**src/rtl/bri_gate_drv_if.sv**
```systemverilog
// Request and gate-enable bundle between the bridge state machine,
// the dead-time/protection stage and the H-bridge gate drivers.
interface bri_gate_drv_if;
    logic up;
    logic down;
    logic fault_clr;
    logic q_ah;
    logic q_al;
    logic q_bh;
    logic q_bl;
    logic active;
    logic fault;
    logic overlap_err;

    modport master (
        output up,
        output down,
        output fault_clr,
        input  q_ah,
        input  q_al,
        input  q_bh,
        input  q_bl,
        input  active,
        input  fault,
        input  overlap_err
    );

    modport slave (
        input  up,
        input  down,
        input  fault_clr,
        output q_ah,
        output q_al,
        output q_bh,
        output q_bl,
        output active,
        output fault,
        output overlap_err
    );
endinterface

```
**src/rtl/bri_gate_drv.sv**
```systemverilog
// Dead-time and shoot-through protection between the up/down diagonal requests
// and the four H-bridge gates, with a latched maximum on-time fault.
module bri_gate_drv #(
    parameter int DEAD_CYC = 8,
    parameter int MAX_ON   = 4096,
    parameter int CNT_W    = 13
) (
    input  logic           clk_dds,
    input  logic           rst,
    bri_gate_drv_if.slave  gd
);

    typedef enum logic [1:0] {
        IDLE   = 2'd0,
        DRV_UP = 2'd1,
        DRV_DN = 2'd2,
        FAULT  = 2'd3
    } state_t;

    localparam logic [CNT_W-1:0] GAP_LAST = CNT_W'(DEAD_CYC - 1);
    localparam logic [CNT_W-1:0] ON_LAST  = CNT_W'(MAX_ON - 1);
    localparam logic [CNT_W-1:0] CNT_ONE  = CNT_W'(1);
    localparam logic [CNT_W-1:0] CNT_ZERO = CNT_W'(0);

    state_t           state_r;
    state_t           state_nx_s;
    logic [CNT_W-1:0] gap_cnt_r;
    logic [CNT_W-1:0] gap_cnt_nx_s;
    logic [CNT_W-1:0] on_cnt_r;
    logic [CNT_W-1:0] on_cnt_nx_s;

    logic req_up_s;
    logic req_dn_s;
    logic gap_done_s;
    logic on_last_s;
    logic clr_ok_s;

    logic q_ah_r;
    logic q_al_r;
    logic q_bh_r;
    logic q_bl_r;
    logic active_r;
    logic fault_r;
    logic overlap_err_r;

    // Both-high collapses to no request, so it can never reach the gates.
    assign req_up_s   = gd.up & ~gd.down;
    assign req_dn_s   = gd.down & ~gd.up;
    assign gap_done_s = (gap_cnt_r == GAP_LAST);
    assign on_last_s  = (on_cnt_r == ON_LAST);
    assign clr_ok_s   = gd.fault_clr & ~gd.up & ~gd.down;

    // Next-state decode.
    always_comb begin
        state_nx_s = state_r;
        case (state_r)
            IDLE: begin
                if (gap_done_s && req_up_s) begin
                    state_nx_s = DRV_UP;
                end else if (gap_done_s && req_dn_s) begin
                    state_nx_s = DRV_DN;
                end else begin
                    state_nx_s = IDLE;
                end
            end
            DRV_UP: begin
                if (!req_up_s) begin
                    state_nx_s = IDLE;
                end else if (on_last_s) begin
                    state_nx_s = FAULT;
                end else begin
                    state_nx_s = DRV_UP;
                end
            end
            DRV_DN: begin
                if (!req_dn_s) begin
                    state_nx_s = IDLE;
                end else if (on_last_s) begin
                    state_nx_s = FAULT;
                end else begin
                    state_nx_s = DRV_DN;
                end
            end
            FAULT: begin
                if (clr_ok_s) begin
                    state_nx_s = IDLE;
                end else begin
                    state_nx_s = FAULT;
                end
            end
            default: begin
                state_nx_s = IDLE;
            end
        endcase
    end

    // Gap counter restarts on each IDLE entry and saturates once the dead time is met.
    always_comb begin
        gap_cnt_nx_s = gap_cnt_r;
        if ((state_nx_s == IDLE) && (state_r != IDLE)) begin
            gap_cnt_nx_s = CNT_ZERO;
        end else if ((state_r == IDLE) && !gap_done_s) begin
            gap_cnt_nx_s = gap_cnt_r + CNT_ONE;
        end else begin
            gap_cnt_nx_s = gap_cnt_r;
        end
    end

    // On-time counter restarts on diagonal entry and counts while the diagonal is held.
    always_comb begin
        on_cnt_nx_s = on_cnt_r;
        if ((state_nx_s != state_r) && ((state_nx_s == DRV_UP) || (state_nx_s == DRV_DN))) begin
            on_cnt_nx_s = CNT_ZERO;
        end else if ((state_nx_s == state_r) && ((state_r == DRV_UP) || (state_r == DRV_DN))) begin
            on_cnt_nx_s = on_cnt_r + CNT_ONE;
        end else begin
            on_cnt_nx_s = on_cnt_r;
        end
    end

    // State and counter registers; reset leaves the gap satisfied for a fast first drive.
    always_ff @(posedge clk_dds or posedge rst) begin
        if (rst) begin
            state_r   <= IDLE;
            gap_cnt_r <= GAP_LAST;
            on_cnt_r  <= CNT_ZERO;
        end else begin
            state_r   <= state_nx_s;
            gap_cnt_r <= gap_cnt_nx_s;
            on_cnt_r  <= on_cnt_nx_s;
        end
    end

    // Gate and flag registers load alongside the state so pins never see decode glitches.
    always_ff @(posedge clk_dds or posedge rst) begin
        if (rst) begin
            q_ah_r        <= 1'b0;
            q_al_r        <= 1'b0;
            q_bh_r        <= 1'b0;
            q_bl_r        <= 1'b0;
            active_r      <= 1'b0;
            fault_r       <= 1'b0;
            overlap_err_r <= 1'b0;
        end else begin
            q_ah_r        <= (state_nx_s == DRV_UP);
            q_bl_r        <= (state_nx_s == DRV_UP);
            q_bh_r        <= (state_nx_s == DRV_DN);
            q_al_r        <= (state_nx_s == DRV_DN);
            active_r      <= (state_nx_s == DRV_UP) || (state_nx_s == DRV_DN);
            fault_r       <= (state_nx_s == FAULT);
            overlap_err_r <= gd.up & gd.down;
        end
    end

    assign gd.q_ah        = q_ah_r;
    assign gd.q_al        = q_al_r;
    assign gd.q_bh        = q_bh_r;
    assign gd.q_bl        = q_bl_r;
    assign gd.active      = active_r;
    assign gd.fault       = fault_r;
    assign gd.overlap_err = overlap_err_r;

endmodule

```
**src/flat_wrapper.sv**
```systemverilog
// flat-port wrapper written by rule: the top's interface ports become plain ports
module bri_gate_drv_flat 
#(
    parameter int DEAD_CYC = 8,
    parameter int MAX_ON   = 4096,
    parameter int CNT_W    = 13
)
  (clk_dds, rst, gd_up, gd_down, gd_fault_clr, gd_q_ah, gd_q_al, gd_q_bh, gd_q_bl, gd_active, gd_fault, gd_overlap_err);
  bri_gate_drv_if gd_i ();
  input  logic clk_dds;
  input  logic rst;
  input wire logic [$bits(gd_i.up)-1:0] gd_up;
  input wire logic [$bits(gd_i.down)-1:0] gd_down;
  input wire logic [$bits(gd_i.fault_clr)-1:0] gd_fault_clr;
  output wire logic [$bits(gd_i.q_ah)-1:0] gd_q_ah;
  output wire logic [$bits(gd_i.q_al)-1:0] gd_q_al;
  output wire logic [$bits(gd_i.q_bh)-1:0] gd_q_bh;
  output wire logic [$bits(gd_i.q_bl)-1:0] gd_q_bl;
  output wire logic [$bits(gd_i.active)-1:0] gd_active;
  output wire logic [$bits(gd_i.fault)-1:0] gd_fault;
  output wire logic [$bits(gd_i.overlap_err)-1:0] gd_overlap_err;
  assign gd_i.up = gd_up;
  assign gd_i.down = gd_down;
  assign gd_i.fault_clr = gd_fault_clr;
  assign gd_q_ah = gd_i.q_ah;
  assign gd_q_al = gd_i.q_al;
  assign gd_q_bh = gd_i.q_bh;
  assign gd_q_bl = gd_i.q_bl;
  assign gd_active = gd_i.active;
  assign gd_fault = gd_i.fault;
  assign gd_overlap_err = gd_i.overlap_err;
  bri_gate_drv #(.DEAD_CYC(DEAD_CYC), .MAX_ON(MAX_ON), .CNT_W(CNT_W)) u_core (.clk_dds(clk_dds), .rst(rst), .gd(gd_i));
endmodule
```
**config.mk**
```make
export PLATFORM = ihp-sg13g2
export DESIGN_NAME = bri_gate_drv_flat
export DESIGN_NICKNAME = d
export VERILOG_FILES = /design/src/rtl/bri_gate_drv_if.sv /design/src/rtl/bri_gate_drv.sv /design/src/flat_wrapper.sv
export SDC_FILE = /design/constraint.sdc
export NUM_CORES = 1
export LEC_CHECK = 0
export BUFFER_PORTS_ARGS = -buffer_cell sg13g2_buf_2
export CAP_MARGIN = 25
export CORE_AREA = 17 17 92 102
export CTS_CLUSTER_DIAMETER = 80
export DETAILED_ROUTE_END_ITERATION = 10
export DIE_AREA = 0 0 109 119
export GPL_ROUTABILITY_DRIVEN = 0
export PLACE_DENSITY = 0.76
export SYNTH_ARGS = -nofsm -noshare
export SYNTH_HDL_FRONTEND = slang
export SYNTH_SLANG_ARGS = --single-unit
```
**constraint.sdc**
```tcl
create_clock -name clk_dds -period 1.3 [get_ports clk_dds]
set_input_delay 0.13 -clock clk_dds [delete_from_list [all_inputs] [get_ports clk_dds]]
set_output_delay 0.13 -clock clk_dds [all_outputs]
set_load 0.005 [all_outputs]
```
==> flow_summary.ini, run 1 <==
[power]
p_sw_mw = 0.653
vdd_drop_max_uv = 4640
pwr-share-seq_pct = 61.4
p_comb_share_pct = 19.9
switching_share_pct = 23.2
p_int_mw = 2.16
clockPowerShare_pct = 18.6
p_leak_nw = 156
p_per_area_nw_per_um2 = 740

[synth]
synth_area_um2 = 3210
synth_comb_area_leader = simple AND/OR/NAND/NOR gates
yosysWarningCount = 1
syn-num-nets = 207
synth_xor_xnor_area_share_pct = 0.452
avgSynthCellArea_um2 = 15.9
synth_mux_area_share_pct = 0
synth-simple-area-share_pct = 22.8
synthCells = 202
ys_seq_area_share_pct = 50.3
synth_cell_types = 28
synth_compound_area_share_pct = 21.6
ys_ff_latch = 33

[clock_tree]
clk_latency_ns = 0.22
ctsRootBufferMaster = buf_4
clockBufferDepth = 2
cts_tree = done
cts_hold_buf = 0
numCtsBuffers = 9
clkSlewWorstSetupHoldPaths_ns = 0.04
cts_sinks = 33
h-tree-depth = 3

[routing]
metal4_length_um = 433
firstDrtPassIters = 4
ant_nets = 0
vias = 1721
wl_per_cell_um = 22.3
drtIter0Drc = 147
dr_wl_metal3_um = 2140
wl_metal2_um = 3220
drt-vias-per-instance = 6.62
drc = 0
wirelength_um = 5790

[cells_and_area]
final_cell_mix = 32 x o21ai_1, 28 x buf_1, 28 x dfrbpq_1
layout_commonest_cell = o21ai_1
syn2layout_area_growth_pct = 18.4
diodes = 0
drive_gt1_share_pct = 19.6
nets = 260
utilization_pct = 64.4
final_area_um2 = 3800

[global_routing]
grt_overflow = 0
grt_pass1_wl_um = 9450
grt_antenna_before_repair = 0
first_global_vias = 1611
grt_start_max_net_pins = 9
grt_usage_pct = 6.57

[worst_setup_path]
critPathKind = reg -> reg
worstPathMaxFanout = 6
critPathTopFamily = simple AND/OR/NAND/NOR gates
critPathArrivalTime_ns = 1.42
critPathSlowestCell = nor4_2
cp.required_ns = 1.39
path_buf_inv = 1
max_stage_delay_ns = 0.20
worstPathCellList = nand3_1 -> nor4_2 -> a22oi_1 -> xor2_1 -> buf_2 -> nand4_1 -> o21ai_1
critPathLaunchType = flop
end_kind = flop

[floorplan]
die_h_um = 119
fp.coreArea_um2 = 5910
ioPinCount = 12
tapCellCount = 0
dieArea_um2 = 13000
rows = 21
initial_core_util_pct = 54.4
die_w_um = 109

[outcome]
outcome = finished, violations left
violations = setup timing

[sta]
clock.fmax_mhz = 755
timing.setup.tns_ns = -0.0250
hold_ws_ns = 0.0939
drv_fanout = 0
clock_skew_ns = 0.00589
relSlewSlack_pct = 88.7
hold_viol = 0
setup_slack_ns = -0.0250
post-route-min-period_ns = 1.32
worstMarginPinSlew_ns = 0.284
drv_slew = 0
rsz0062_at_grt = true
setup-violations-final = 1
final.period_utilization_pct = 102

[place]
dpl.hpwl_um = 4270
placed_cell_area_um2 = 3470
port_buffers = 11

[worst_hold_path]
worstHoldPathType = in -> reg

[flow_run]
cap_viol_max_count = 0
-- Yosys cell counts (all sizes together) --
master / n / area (µm²)
and4: 2 / 29.0
nand2: 19 / 138
nor3: 3 / 34.5
nand3b: 2 / 25.4
and3: 2 / 25.4
or4: 1 / 14.5
nand3: 10 / 90.7
nor4: 5 / 76.2
and2: 9 / 81.6
buf: 10 / 112
nand4: 3 / 32.7
a22oi: 2 / 21.7
a21o: 7 / 88.9
xor2: 1 / 14.5
nor2b: 4 / 36.3
inv: 8 / 43.5
or2: 2 / 18.1
nor2: 10 / 76.2
nand2b: 6 / 54.4
a21oi: 31 / 292
dfrbpq: 33 / 1620
o21ai: 32 / 290
-- through the flow --
step,cells,setup WS [ns],total power [mW]
detailed placement,239,-0.0489,2.22
global placement,239,0.0119,2.19
global route,260,-0.0984,2.95
CTS,257,0.00554,2.76
floorplan,202,0.00133,2.05
finish,260,-0.0250,2.81
-- layout make-up --
class                   instances  area (µm²)
fillers                       282        2100
flip-flops and latches         33        1630
multi-input cells             151        1490
repair buffers                 52         479
clock buffers                   9         131
inverters                       8        43.5
clock inverters                 7        38.1
-- power groups by stage --
stage	sequential [mW]	combinational (mW)	clock (mW)
after floorplan	1.73	0.323	0
after global placement	1.73	0.466	0
after detailed placement	1.73	0.488	0
after CTS	1.72	0.504	0.536
after global routing	1.74	0.626	0.585
final	1.73	0.561	0.525
-- final timing paths --
path                                                 startpoint                              end  slack (ns)  depth (start not counted)
worst min register to register  u_core.on_cnt_r[12]$_DFFE_PP0P_  u_core.on_cnt_r[12]$_DFFE_PP0P_        0.29                          1
max in group asynchronous                                   rst      u_core.state_r[1]$_DFF_PP0_        0.72                          4
worst min-delay path                                    gd_down  u_core.gd.overlap_err$_DFF_PP0_        0.09                          2
min in group asynchronous                                   rst  u_core.gap_cnt_r[0]$_DFFE_PP1P_        0.19                          2
worst max register to register   u_core.on_cnt_r[4]$_DFFE_PP0P_  u_core.on_cnt_r[11]$_DFFE_PP0P_       -0.02                          7
worst max-delay path             u_core.on_cnt_r[4]$_DFFE_PP0P_  u_core.on_cnt_r[11]$_DFFE_PP0P_       -0.02                          7
-- worst register-to-register path: stages (launching register included) --
cell and delay, ns:
dfrbpq_1 0.19, nand3_1 0.16, nor4_2 0.20, a22oi_1 0.16
xor2_1 0.16, buf_2 0.15, nand4_1 0.12, o21ai_1 0.06
-- timing repair --
item / CTS / global route
hold endpoints to repair: 0 / 0
setup buffers: 2 / 3
setup endpoints to repair: 9 / 24
pin swaps: 2 / 18
gates resized for setup: 5 / 18
-- metal layers --
metal / part of all wire [%] / vias up / global-route usage, %
Metal5: 0 / - / 0
Metal4: 7.5 / 0 / 0.0762
Metal3: 37 / 85 / 8.61
Metal2: 56 / 786 / 19.2
Metal1: - / 850 / -
-- registers in the layout, indices dropped and copies added (netlist names) --
name / flops
u_core.gd.overlap_err: 1
u_core.on_cnt_r: 13
u_core.gd.active: 1
u_core.gap_cnt_r: 13
u_core.gd.q_ah: 1
u_core.gd.fault: 1
u_core.gd.q_al: 1
u_core.state_r: 2
-- cells by family (layout without fill, tap and decap cells) --
family / Yosys count / after routing
XOR/XNOR: 1 / 1
buffers and inverters: 18 / 76
AND/OR/NAND/NOR: 78 / 78
AO/OA/AOI/OAI: 72 / 72
flip-flops: 33 / 33
No activity file was read; power rests on OpenSTA's default activity.
==> inputs of run 2 (changes only) <==
- CTS_BUF_LIST: unset -> sg13g2_buf_8 sg13g2_buf_16
==> run 2 against run 1 <==
The flow still finishes with violations (setup timing). Final cell count rose by 1.2%. Sequential share of layout area fell by 0.87 points. Register-to-register slack improved by 0.02 ns. Worst setup slack improved by 0.025 ns. Sequential cell count did not move. Die area did not move. Global-route usage rose by 0.23 points. Highest routed layer unchanged.
==> flow_summary.ini, run 2 (synthesis results as in run 1) <==
[worst_setup_path]
worstPathCellList = nand3_1 -> nor4_2 -> a22oi_1 -> xor2_1 -> buf_2 -> nand4_1 -> o21ai_1
critPathTopFamily = simple AND/OR/NAND/NOR gates
worstPathMaxFanout = 6
max_stage_delay_ns = 0.19
critPathArrivalTime_ns = 1.34
critPathSlowestCell = nor4_2
critPathKind = reg -> reg
end_kind = flop
cp.required_ns = 1.34
path_buf_inv = 1
r2r_slack_ns = -0.0002
critPathLaunchType = flop

[outcome]
violations = setup timing
outcome = finished, violations left

[floorplan]
ioPinCount = 12
die_h_um = 119
tapCellCount = 0
dieArea_um2 = 13000
die_w_um = 109
rows = 21
fp.coreArea_um2 = 5910
initial_core_util_pct = 54.4

[routing]
metal4_length_um = 435
drtIter0Drc = 148
wl_metal2_um = 3320
ant_nets = 0
vias = 1720
drc = 0
wl_per_cell_um = 22.3
firstDrtPassIters = 4
dr_wl_metal3_um = 2110
drt-vias-per-instance = 6.54
wirelength_um = 5860

[sta]
rsz0062_at_grt = true
timing.setup.tns_ns = -0.000224
clock_skew_ns = 0.00215
relSlewSlack_pct = 87.8
drv_fanout = 0
clock.fmax_mhz = 769
setup-violations-final = 1
hold_ws_ns = 0.146
post-route-min-period_ns = 1.30
final.period_utilization_pct = 100
setup_slack_ns = -0.000224
worstMarginPinSlew_ns = 0.306
drv_slew = 0
hold_viol = 0

[place]
port_buffers = 11
dpl.hpwl_um = 4270

[clock_tree]
cts_tree = done
clkSlewWorstSetupHoldPaths_ns = 0.03
ctsRootBufferMaster = buf_8
cts_hold_buf = 0
cts_sinks = 33
clk_latency_ns = 0.17
h-tree-depth = 3
numCtsBuffers = 9
clockBufferDepth = 2

[cells_and_area]
top_regs = u_core.gap_cnt_r (13), u_core.on_cnt_r (13), u_core.state_r (2)
drive_gt1_share_pct = 16.7
diodes = 0
utilization_pct = 65.5
nets = 263
syn2layout_area_growth_pct = 20.3
final_cell_mix = 32 x o21ai_1, 32 x dfrbpq_1, 31 x buf_1

[power]
vdd_drop_max_uv = 5080
p_per_area_nw_per_um2 = 798
p_total_mw = 3.08
p_leak_nw = 155

[worst_hold_path]
worstHoldPathType = in -> reg

[global_routing]
first_global_vias = 1622
grt_usage_pct = 6.80
grt_antenna_before_repair = 0
grt_overflow = 0
grt_start_max_net_pins = 9
grt_pass1_wl_um = 9670

[flow_run]
cap_viol_max_count = 0
==> run 2: worst paths after layout <==
path / start / endpoint / cells after the start
max: u_core.on_cnt_r[4]$_DFFE_PP0P_ / u_core.on_cnt_r[11]$_DFFE_PP0P_ / 7
min: gd_up / u_core.gd.overlap_err$_DFF_PP0_ / 2
max reg2reg: u_core.on_cnt_r[4]$_DFFE_PP0P_ / u_core.on_cnt_r[11]$_DFFE_PP0P_ / 7
min reg2reg: u_core.on_cnt_r[12]$_DFFE_PP0P_ / u_core.on_cnt_r[12]$_DFFE_PP0P_ / 1
max in group asynchronous: rst / u_core.state_r[1]$_DFF_PP0_ / 4
min in group asynchronous: rst / u_core.gd.fault$_DFF_PP0_ / 2
==> run 2: layout make-up <==
type / count / area, µm²
Timing Repair Buffer: 55 / 483
Multi-Input combinational cell: 151 / 1470
Sequential cell: 33 / 1620
Clock inverter: 7 / 38.1
Fill cell: 276 / 2040
Clock buffer: 9 / 212
Inverter: 8 / 43.5
==> run 2: repair_timing <==
item,4_1_cts,5_1_grt
pin swaps,2,11
gates resized for setup,5,9
endpoints found under the setup margin,9,24
setup buffers,2,6
==> run 2: layer usage <==
layer	global-route usage (%)	part of all wire (%)
Metal3	8.89	36
Metal5	0	0
Metal2	20.0	57
Metal4	0.0762	7.4
==> run 2: power breakdown <==
group          internal (mW)  total, mW  switching, mW
Sequential              1.63       1.73         0.0951
Clock                  0.523      0.823          0.300
Combinational          0.231      0.534          0.303
Total                   2.39       3.08          0.698
==> run 2: stage by stage <==
| stage | area [µm²] | worst slack [ns] | std cells |
|---|---|---|---|
| 6_report | 3870 | -0.000224 | 263 |
| 5_1_grt | 3870 | -0.0901 | 263 |
| 4_1_cts | 3760 | 0.000540 | 257 |
| 3_5_place_dp | 3470 | -0.0489 | 239 |
| 3_3_place_gp | 3470 | 0.0119 | 239 |
| 2_1_floorplan | 3210 | 0.00133 | 202 |
==> inputs of run 3 (changes only) <==
- CORE_AREA: 17 17 92 102 -> 17 17 84 113
- DIE_AREA: 0 0 109 119 -> 0 0 101 130
- PLACE_DENSITY: 0.76 -> 0.75
==> run 3 against run 2 <==
The flow still finishes with violations (setup timing). Critical path depth up 1. Clock-buffer cell count unchanged. Sequential share of layout area down 0.083 points. Global-route usage down 0.32 points. Critical endpoint is now u_core.on_cnt_r[2]$_DFFE_PP0P_. Largest cell class unchanged.
==> flow_summary.ini, run 3 (synthesis results as in run 1) <==
[outcome]
outcome = finished, violations left
violations = setup timing

[place]
place_ws_ns = -0.0413
dp_cells = 236
port_buffers = 11
dpl.hpwl_um = 4320
placed_cell_area_um2 = 3470

[power]
p_total_mw = 3.09
p_leak_nw = 158
vdd_drop_max_uv = 7190
p_per_area_nw_per_um2 = 795

[worst_setup_path]
end_kind = flop
setup.worst_path.end = u_core.on_cnt_r[2]$_DFFE_PP0P_
max_stage_delay_ns = 0.21
worstPathMaxFanout = 6
reg2regPathDepth = 8
r2r_slack_ns = -0.03
critPathLaunchType = flop
crit_start = u_core.on_cnt_r[1]$_DFFE_PP0P_
cp.required_ns = 1.35
critPathSlowestCell = nor4_2
critPathKind = reg -> reg
cpMostUsedCell = a21o_1
critPathArrivalTime_ns = 1.38
r2r_start = u_core.on_cnt_r[1]$_DFFE_PP0P_
rr_endpoint = u_core.on_cnt_r[2]$_DFFE_PP0P_
worstPathCellList = nand3_1 -> nor4_2 -> a22oi_1 -> buf_1 -> nor2_2 -> buf_8 -> a21o_1 -> a21o_1

[sta]
relSlewSlack_pct = 90.5
clock.fmax_mhz = 753
clock_skew_ns = 0.00259
worstMarginPinSlew_ns = 0.237
drv_slew = 0
post-route-min-period_ns = 1.33
hold_viol = 0
setup_slack_ns = -0.0283
setup-violations-final = 5
final.period_utilization_pct = 102
drv_fanout = 0
rsz0062_at_grt = true

[cells_and_area]
nets = 260
syn2layout_area_growth_pct = 20.8
finalNonFillerCells = 260
drive_gt1_share_pct = 18.8
diodes = 0
layout_commonest_cell = o21ai_1
final_area_um2 = 3880
utilization_pct = 64.1
top_regs = u_core.gap_cnt_r (13), u_core.on_cnt_r (13), u_core.state_r (2)
final_cell_mix = 32 x o21ai_1, 31 x buf_1, 30 x dfrbpq_1

[routing]
drt-vias-per-instance = 6.43
metal4_length_um = 226
dr_wl_metal3_um = 2020
wirelength_um = 5890
drc = 0
drtIter0Drc = 198
wl_metal2_um = 3630
vias = 1671
wl_per_cell_um = 22.6
ant_nets = 0
firstDrtPassIters = 4

[clock_tree]
cts_sinks = 33
clkSlewWorstSetupHoldPaths_ns = 0.03
cts_tree = done
clk_latency_ns = 0.17
numCtsBuffers = 9
clockBufferDepth = 2
ctsRootBufferMaster = buf_8
h-tree-depth = 3

[flow_run]
cap_viol_max_count = 0

[global_routing]
first_global_vias = 1610
grt_start_max_net_pins = 9
grt_antenna_before_repair = 0
grt_overflow = 0
grt_pass1_wl_um = 9510
grt_usage_pct = 6.48

[floorplan]
rows = 24
die_h_um = 130
fp.coreArea_um2 = 6050
ioPinCount = 12
initial_core_util_pct = 53.1
dieArea_um2 = 13100
tapCellCount = 0
die_w_um = 101

[worst_hold_path]
worstHoldPathType = in -> reg
holdPathStages = 2
run 3: changes by cell type in the layout (fill, tap and decap cells not counted), sizes merged:
cell,previous run,this run
buf,64,61
run 3: layer usage:
| layer | track usage, % | vias up | part of all wire, % |
|---|---|---|---|
| Metal1 | - | 854 | - |
| Metal2 | 20.4 | 764 | 62 |
| Metal3 | 7.20 | 51 | 34 |
| Metal4 | 0.220 | 2 | 3.8 |
| Metal5 | 0 | - | 0.051 |
run 3: report_power, final:
group	internal, mW	switching, mW
combinational	0.237	0.303
sequential	1.64	0.0931
clock	0.523	0.295
run 3: critical path, delay by kind of cell, from the launching register on:
family                 cells  cell delay [ns]
AO/OA/AOI/OAI              3             0.32
AND/OR/NAND/NOR            3             0.49
buffers and inverters      2             0.22
flip-flops                 1             0.18
run 3: repair_timing:
| item | CTS | global route |
|---|---|---|
| gates resized for setup | 5 | 14 |
| setup buffers | 6 | 2 |
| gates cloned | 0 | 0 |
| pin swaps | 7 | 12 |
| setup endpoints to repair | 5 | 13 |
| hold buffers | 0 | 0 |
run 3: cell type report:
| cell class | count | area (µm²) |
|---|---|---|
| fillers | 311 | 2170 |
| flip-flops and latches | 33 | 1620 |
| multi-input cells | 151 | 1500 |
| repair buffers | 52 | 470 |
| clock buffers | 9 | 212 |
| inverters | 8 | 43.5 |
| clock inverters | 7 | 38.1 |
run 3: worst min-delay path by stage:
stage / startpoint / slack (ns) / endpoint
finish: gd_down / 0.15 / u_core.gd.overlap_err$_DFF_PP0_
global route: gd_down / 0.14 / u_core.gd.overlap_err$_DFF_PP0_
CTS: gd_down / 0.14 / u_core.gd.overlap_err$_DFF_PP0_
detailed placement: u_core.on_cnt_r[12]$_DFFE_PP0P_ / 0.27 / u_core.on_cnt_r[12]$_DFFE_PP0P_
global placement: u_core.on_cnt_r[12]$_DFFE_PP0P_ / 0.27 / u_core.on_cnt_r[12]$_DFFE_PP0P_
floorplan: gd_down / 0.22 / u_core.gd.overlap_err$_DFF_PP0_
run 3: through the flow:
| step | hold slack, ns | TNS [ns] |
|---|---|---|
| after global routing | 0.144 | -1.27 |
| final | 0.149 | -0.0517 |
| after CTS | 0.141 | -0.00647 |
| after floorplan | 0.217 | 0 |
| after global placement | 0.266 | 0 |
| after detailed placement | 0.268 | -0.0464 |
